### src/rtl/rv32i_rf_pkg.sv
// Shared constants and types for the rv32i register file with scoreboard.
package rv32i_rf_pkg;

  localparam int RF_XLEN  = 32;
  localparam int RF_NREGS = 32;

  typedef logic [4:0] reg_addr_t;

  typedef enum logic [4:0] {
    ZERO, RA, SP, GP, TP, T0, T1, T2,
    S0, S1, A0, A1, A2, A3, A4, A5,
    A6, A7, S2, S3, S4, S5, S6, S7,
    S8, S9, S10, S11, T3, T4, T5, T6
  } reg_abi_e;

endpackage

### src/rtl/rv32i_rf_read_port.sv
// One asynchronous read port: address mux, x0 forcing and, when RF_BYPASS_EN
// is defined, same-cycle writeback forwarding.
module rv32i_rf_read_port
  import rv32i_rf_pkg::*;
#(
  parameter int XLEN  = RF_XLEN,
  parameter int NREGS = RF_NREGS,
  parameter int AW    = $clog2(NREGS)
) (
  input  logic [AW-1:0]    addr,
  input  logic [XLEN-1:0]  regs [NREGS],
  input  logic [NREGS-1:0] busy_vec,
`ifdef RF_BYPASS_EN
  input  logic             wb_act,
  input  logic [AW-1:0]    wb_reg,
  input  logic [XLEN-1:0]  wb_data,
  input  logic             iss_set,
  input  logic [AW-1:0]    iss_reg,
`endif
  output logic [XLEN-1:0]  rd_data,
  output logic             rd_busy
);

  always_comb begin
    rd_data = regs[addr];
    rd_busy = busy_vec[addr];
`ifdef RF_BYPASS_EN
    // A same-cycle issue to the forwarded register keeps it pending.
    if (wb_act && (wb_reg == addr)) begin
      rd_data = wb_data;
      rd_busy = iss_set && (iss_reg == addr);
    end
`endif
    if (addr == '0) begin
      rd_data = '0;
      rd_busy = 1'b0;
    end
  end

endmodule

### src/rtl/rv32i_regfile_sb.sv
// Multi-read-port integer register file with an integrated pending-write
// scoreboard. Optional same-cycle read bypass under macro RF_BYPASS_EN.
module rv32i_regfile_sb
  import rv32i_rf_pkg::*;
#(
  parameter int XLEN  = RF_XLEN,
  parameter int NREGS = RF_NREGS,
  parameter int NRD   = 2,
  localparam int AW   = $clog2(NREGS),
  localparam int CW   = $clog2(NREGS + 1)
) (
  input  logic              clk,
  input  logic              reset,
  input  logic [NRD*AW-1:0] rd_addr,
  output logic [NRD*XLEN-1:0] rd_data,
  output logic [NRD-1:0]    rd_busy,
  input  logic              wb_enable,
  input  logic [AW-1:0]     wb_reg,
  input  logic [XLEN-1:0]   wb_data,
  input  logic              iss_valid,
  input  logic [AW-1:0]     iss_reg,
  output logic              iss_ready,
  output logic [NREGS-1:0]  busy_vec,
  output logic [CW-1:0]     busy_cnt
);

  logic [XLEN-1:0]  regs_q [NREGS];
  logic [XLEN-1:0]  regs_d [NREGS];
  logic [NREGS-1:0] busy_q, busy_d;
  logic [CW-1:0]    busy_cnt_q, busy_cnt_d;
  logic             wb_act, iss_set, cnt_inc, cnt_dec;

  always_comb begin
    iss_ready = (iss_reg == '0) || !busy_q[iss_reg] || (wb_enable && (wb_reg == iss_reg));
    wb_act    = wb_enable && (wb_reg != '0);
    iss_set   = iss_valid && iss_ready && (iss_reg != '0);

    regs_d = regs_q;
    busy_d = busy_q;
    if (wb_act) begin
      regs_d[wb_reg] = wb_data;
      busy_d[wb_reg] = 1'b0;
    end
    // Issue is applied after writeback so it wins the busy bit.
    if (iss_set) busy_d[iss_reg] = 1'b1;

    cnt_inc    = iss_set && !busy_q[iss_reg];
    cnt_dec    = wb_act && busy_q[wb_reg] && !(iss_set && (iss_reg == wb_reg));
    busy_cnt_d = busy_cnt_q + CW'(cnt_inc) - CW'(cnt_dec);
  end

  always_ff @(posedge clk) begin
    if (reset) begin
      regs_q     <= '{default: '0};
      busy_q     <= '0;
      busy_cnt_q <= '0;
    end else begin
      regs_q     <= regs_d;
      busy_q     <= busy_d;
      busy_cnt_q <= busy_cnt_d;
    end
  end

  assign busy_vec = busy_q;
  assign busy_cnt = busy_cnt_q;

  for (genvar k = 0; k < NRD; k++) begin : g_rd
    rv32i_rf_read_port #(
      .XLEN (XLEN),
      .NREGS(NREGS),
      .AW   (AW)
    ) u_port (
      .addr    (rd_addr[k*AW +: AW]),
      .regs    (regs_q),
      .busy_vec(busy_q),
`ifdef RF_BYPASS_EN
      .wb_act  (wb_act),
      .wb_reg  (wb_reg),
      .wb_data (wb_data),
      .iss_set (iss_set),
      .iss_reg (iss_reg),
`endif
      .rd_data (rd_data[k*XLEN +: XLEN]),
      .rd_busy (rd_busy[k])
    );
  end

endmodule

### config.mk
export PLATFORM = ihp-sg13g2
export DESIGN_NAME = rv32i_regfile_sb
export DESIGN_NICKNAME = d
export VERILOG_FILES = /design/src/rtl/rv32i_rf_pkg.sv /design/src/rtl/rv32i_rf_read_port.sv /design/src/rtl/rv32i_regfile_sb.sv
export SDC_FILE = /design/constraint.sdc
export NUM_CORES = 2
export LEC_CHECK = 0
export ABC_AREA = 1
export BUFFER_PORTS_ARGS = -buffer_cell sg13g2_buf_2
export CAP_MARGIN = 20
export CORE_MARGIN = 30
export CORE_UTILIZATION = 50
export CTS_CLUSTER_DIAMETER = 200
export CTS_CLUSTER_SIZE = 6
export DETAILED_ROUTE_END_ITERATION = 10
export PLACE_DENSITY = 0.67
export SETUP_SLACK_MARGIN = 0.4
export SYNTH_ARGS = -nofsm -noshare
export SYNTH_HDL_FRONTEND = slang
export SYNTH_SLANG_ARGS = --single-unit
### constraint.sdc
create_clock -name clk -period 1.7 [get_ports clk]
set_input_delay 0.085 -clock clk [delete_from_list [all_inputs] [get_ports clk]]
set_output_delay 0.085 -clock clk [all_outputs]
set_load 0.02 [all_outputs]
* Yosys cells after proc, flatten, opt, wreduce, memory -nomap -nowiden *
Index checks and enable logic that the tools add are counted.
Widths: inputs -> output; s select.

storage, ports and cells
  flip-flop bits (word level) = 1062
  word-level logic and storage cells = 101
  bits of input ports = 56

operators by class
  multiplexer cells = 27
  eq/ne operators = 2
  bitwise gates (word level) = 6
  reductions and logical operators = 20
  $lt $le $gt $ge = 10
  add/sub/neg operators = 2

operators by type and width
  operator            number
  $bwmux 1024         1
  $bmux 32 s5         2
  $mux 32             9
  $demux 32 s5        1
  $and 32x32->32      1
  $not 32->32         1
  $or 32x32->32       1
  $lt 5x6->1 const B  4
  $bmux 1 s5          4
  $ge 6x6->1 const B  3
  $not 5->6           3
  $logic_not 5->1     3
  $logic_and 1x1->1   11
  $demux 1 s5         2
  $eq 5x5->1          2
  $ge 5x1->1 const B  2
  $reduce_bool 5->1   2
  $mux 1              8
  $add 6x1->6         1
  $lt 6x1->1 const B  1
  $sub 6x1->6         1
  $logic_not 1->1     2
  $logic_or 1x1->1    2

* Longest topological paths before layout *
  depth in word-level cells = 11
  gate-level depth with buffers = 24
  gate-level depth less buffers = 21

* Hierarchy *
From an unflattened synthesis, not the netlist that was laid out.

second synthesis, totals
  cells, all modules = 9734
  area, all modules = 128638.4 µm²

modules (own cells, without submodules)
  module              instances  cells an instance  area each (µm²)
  rv32i_regfile_sb    1          4842               81094.0
  rv32i_rf_read_port  2          2446               23772.2

* Worst setup path before layout *
No wires, ideal clock.

  path type = reg-to-reg
  start point = register busy_q[24], in the netlist busy_vec[24]
  end point = register busy_cnt_q[5], in the netlist busy_cnt[5]
  data required time = 1.582 ns
  arrival time = 1.515 ns
  library setup time = 0.118 ns
  cell stages (with the launch flop) = 23
  path buffers = 3
  slack = 0.067 ns
  clock period less this slack = 1.633 ns
  path through = dfrbpq_1 buf_8 inv_1 nor3_1 nor2_2 nand2_1 nand2_1 nand2_2 nor2_2 nand2_2 nand2_2 nand3_1 buf_4 nand3_1 buf_4 nand2_2 nand2_2 nor2_2 nand2_1 nand2_2 nand2_1 nand2b_2 nor2b_2

on the way
  longest elaborated chain between the ends = 11
  elaborated cells between the ends (all ways) = 16
  classes of those cells = 2 x add/sub; 4 x mux; 10 x reduce/logical

RTL lines
  what                                                                 RTL line                source
  start: declaration                                                   rv32i_regfile_sb.sv:29  logic [NREGS-1:0] busy_q, busy_d;
  start signal: assignment                                             rv32i_regfile_sb.sv:59  busy_q <= busy_d;
  $bmux 1 s5 *                                                         rv32i_regfile_sb.sv:34  iss_ready = (iss_reg == '0) || !busy_q[iss_reg] || (wb_enable && (wb_reg == iss_reg));
  $mux 1 (not written as such) *                                       rv32i_regfile_sb.sv:34
  $logic_not 1->1 *                                                    rv32i_regfile_sb.sv:34
  $logic_or 1x1->1 * (2 in series)                                     rv32i_regfile_sb.sv:34
  net iss_ready                                                        rv32i_regfile_sb.sv:22  output logic iss_ready,
  $logic_and 1x1->1 * (2 in series)                                    rv32i_regfile_sb.sv:36  iss_set = iss_valid && iss_ready && (iss_reg != '0);
  parallel branches: the longest is 3 deep, another holds $add 6x1->6  -
  $sub 6x1->6 *                                                        rv32i_regfile_sb.sv:49  busy_cnt_d = busy_cnt_q + CW'(cnt_inc) - CW'(cnt_dec);
  end signal: assignment                                               rv32i_regfile_sb.sv:60  busy_cnt_q <= busy_cnt_d;
  end: declaration                                                     rv32i_regfile_sb.sv:30  logic [CW-1:0] busy_cnt_q, busy_cnt_d;

Mark *: on every way through the listed nets, which the timed path passes. The select of a mux whose other input is x is not followed.
A chain may end at the register's enable or synchronous reset.

* Worst setup path in the final report *
  start point = register busy_q[20], in the netlist busy_vec[20]
  end point = output port rd_busy[0]

on the way
  longest elaborated chain between the ends = 3

RTL lines
  what                          RTL line                  source
  $bmux 1 s5                    rv32i_rf_read_port.sv:26  rd_busy = busy_vec[addr];
  $mux 1 (not written as such)  rv32i_rf_read_port.sv:26
  $mux 1                        rv32i_rf_read_port.sv:34  if (addr == '0) begin
  end: declaration              rv32i_regfile_sb.sv:16    output logic [NRD-1:0] rd_busy,

Every way passes these cells. The select of a mux whose other input is x is not followed.

==> qor.txt <==
Status: complete, but fails checks
Failing checks: fanout limit, setup timing
CP startpoint kind: flop
Library cells used by synthesis: 37
Hold depth: 5
Min-delay src: iss_reg[2]
Top Ports: 161
Max-fanout violation count: 1
DRC Markers: 0
Dpl hpwl: 277 mm
Nature of the critical path endpoint: primary output
Mapped cell area: 0.108 mm2
Total core area: 0.214 mm2
Post-route minimum period: 1.73 ns
Largest family of logic cells by synthesized area: compound AO/OA/AOI/OAI gates
Hold WS: 0.104 ns
Synthesis-to-finish area growth: 34.4%
Die W: 524 um
Vias in the first global route: 63100
Vias: 68300
Hold Vio Cnt, Final: 0
PortBufs: 159
Largest net degree at the start of global routing: 17
Worst hold endpoint: busy_vec[17]$_SDFF_PP0_
Clock insertion delay at the later pin of the skew report: 0.44 ns
Final setup viols: 2
CTS buffer count: 221
Slew headroom: 81.8%
Initial core utilization: 50.3%
Synth warnings: 1
Post-synthesis sequential area ratio: 46.9%
CP cell instances: buf_8 -> buf_16 -> o21ai_1 -> a21oi_1 -> nor3_1 -> nor3_1 -> o21ai_1 -> buf_2 -> nand3b_1 -> buf_2
Overflow after GRT: 0
Metal3 Wirelength: 158 mm
Filler cell count: 10300
Die area: 0.274 mm2
Metal4 routed WL: 39.3 mm
Pwr/cell area: 475 mW/mm2
Max incr delay on CP: 0.19 ns
Mux contribution to synthesized area: 0.371%
Total wire length: 361 mm
DR pass1 iterations: 5
Vias per Instance: 6.92
FMAX: 578 MHz
Number of well taps: 0
WP data required: 1.62 ns
GRT Util Overall: 16.3%
# rows: 122
Arrival @ worst endpoint: 1.64 ns
Compound-Gate Fraction of Synth Area: 35.2%
Critical path's slowest cell: dfrbpq_2
Worst flop-to-flop path startpoint: busy_vec[23]$_SDFF_PP0_
DR WL/cell: 36.6 um
Wl on Metal2: 162 mm
RSZ-0062 raised after global routing: yes
Detail Route Antenna Nets: 0
Die H: 524 um
Reg2Reg Setup Slack: -0.01 ns
Synth Register Bits: 1029
Synth area leaders: dfrbpq_1, a21oi_1, o21ai_1, buf_1, a221oi_1
XOR/XNOR Fraction of Synth Area: 0.0810%
Final period utilization: 102%
IR Drop Worst-Case VDD: 22900 uV
Cell taking the most area after synthesis: dfrbpq_1
Reg2reg path depth: 19
CTS Buffer Depth: 4
Post-layout nets: 9888
CTS sink count: 1029
TritonCTS clock tree: built
Hold crit path type: input port to flop
Critical Path Fanout Max: 3
Final Max Slew Viols: 0
Share of the synthesized area in the top cell type: 46.9%
Kind of critical path: flop to primary output
Static leakage: 5.44 uW
R2r endpoint: busy_cnt[3]$_SDFF_PP0_
Global placement routability congestion: 0.559
Share of cells above drive strength 1: 19.7%
MaxCap Viol Count: 0
Simple-gate share of the synthesized area: 7.76%
Clock Pin Slew Worst Setup and Hold Paths: 0.02 ns
H-tree depth: 5
DR top layer: Metal5
Tightest Pin Transition: 0.457 ns
Final Worst Setup Slack: -0.0290 ns
Utilization after layout: 67.6%
CTS Root Cell: buf_16
Cells after Synth: 7495
Syn Area/Cell: 14.3 um2
TNS Setup: -0.0396 ns
Final Skew: 0.0123 ns
Initial drt markers: 6663
First-pass GRT wire length: 511 mm
Initial antenna violation count: 9
[area by class of cell]
type                    instances  area [um2]  share of cell area (%)
multi-input cells            4979       48200                    33.4
repair buffers               2002       23900                    16.5
diodes                          3        16.3                  0.0113
flip-flops and latches       1029       50700                    35.1
tie cells                    1030        7480                    5.17
clock buffers                 247       10700                    7.40
inverters                     569        3450                    2.39
[repair_timing]
item                       in CTS  in global routing
pin swaps                     238                257
hold buffers                   33                  1
hold endpoints to repair      310                  1
setup endpoints to repair     104                105
gates resized for setup       566                258
setup buffers                  78                 52
[logic make-up after synthesis]
| kind of cell | count (synthesis) |
|---|---|
| AND/OR/NAND/NOR | 959 |
| other | 2 |
| flip-flops | 1029 |
| XOR/XNOR | 6 |
| multiplexers | 22 |
| AO/OA/AOI/OAI | 3992 |
| buffers and inverters | 1485 |
[per-layer routing]
metal,vias to the layer above,track usage (%)
Metal5,-,0.0246
Metal4,168,2.19
Metal3,4784,26.1
Metal2,32200,38.1
Metal1,31100,-
[worst max-delay path by stage]
stage	start	end	slack, ns	cells after the start
after CTS	busy_vec[23]$_SDFF_PP0_	rd_busy[0]	-0.12	10
after detailed placement	rd_addr[5]	rd_data[55]	-0.15	10
after global routing	busy_vec[20]$_SDFF_PP0_	rd_busy[0]	-0.24	10
final	busy_vec[20]$_SDFF_PP0_	rd_busy[0]	-0.03	10
after global placement	rd_addr[5]	rd_data[36]	-0.12	11
after floorplan	busy_vec[4]$_SDFF_PP0_	busy_cnt[5]$_SDFF_PP0_	0.14	21
[metrics by stage]
stage                     cell area, um2  setup slack (ns)  instances  power, uW
final                             144000           -0.0290       9859      68600
after global routing              144000            -0.241       9857      69800
after CTS                         143000            -0.124       9803      68100
after detailed placement          128000            -0.149       9445      39100
after global placement            128000            -0.116       9443      39000
after floorplan                   115000             0.138       8523      36400
[cell usage after synthesis, drive strengths merged]
master and number:
a221oi 215, mux2 22, nand4 14, tiehi 1
tielo 1, inv 569, nor4 32, a21o 14
nor2 221, and2 13, a21oi 1773, o21ai 1754
and3 2, xnor2 1, xor2 5, nand2 217
nand3b 10, nor3 58, buf 916, a22oi 236
nor2b 24, dfrbpq 1029, nand3 247, nand2b 121
[worst max-delay path, delay by kind of cell, from the launching register on]
family          cells  cell delay (ns)
buf+inv             4             0.42
compound gates      3             0.26
simple gates        3             0.34
flops               1             0.19
[sequential cells by signal (all words and copies together) (netlist names)]
register	flops
busy_cnt	6
busy_vec	31
regs_q	992
[power breakdown]
group | internal [uW] | switching, uW
Clock | 20000 | 8960
Combinational | 2280 | 3890
Sequential | 33300 | 177
Total | 55600 | 13000
[cell usage in the layout, fill, tap and decap left out, types with 24 or more instances in the layout]
cell type,instances
o21ai_1,1754
a21oi_1,1607
tiehi,1029
buf_1,917
dfrbpq_1,853
buf_2,520
inv_1,437
buf_8,321
buf_16,274
nand3_1,247
a22oi_1,236
a221oi_1,215
buf_4,183
nand2_1,176
dfrbpq_2,176
nor2_1,166
a21oi_2,166
nand2b_1,119
inv_2,109
nor2_2,55
nand2_2,41
nor3_2,34
dlygate4sd3_1,34
nor4_2,25
nor3_1,24
(Power assumes the default switching activity.)
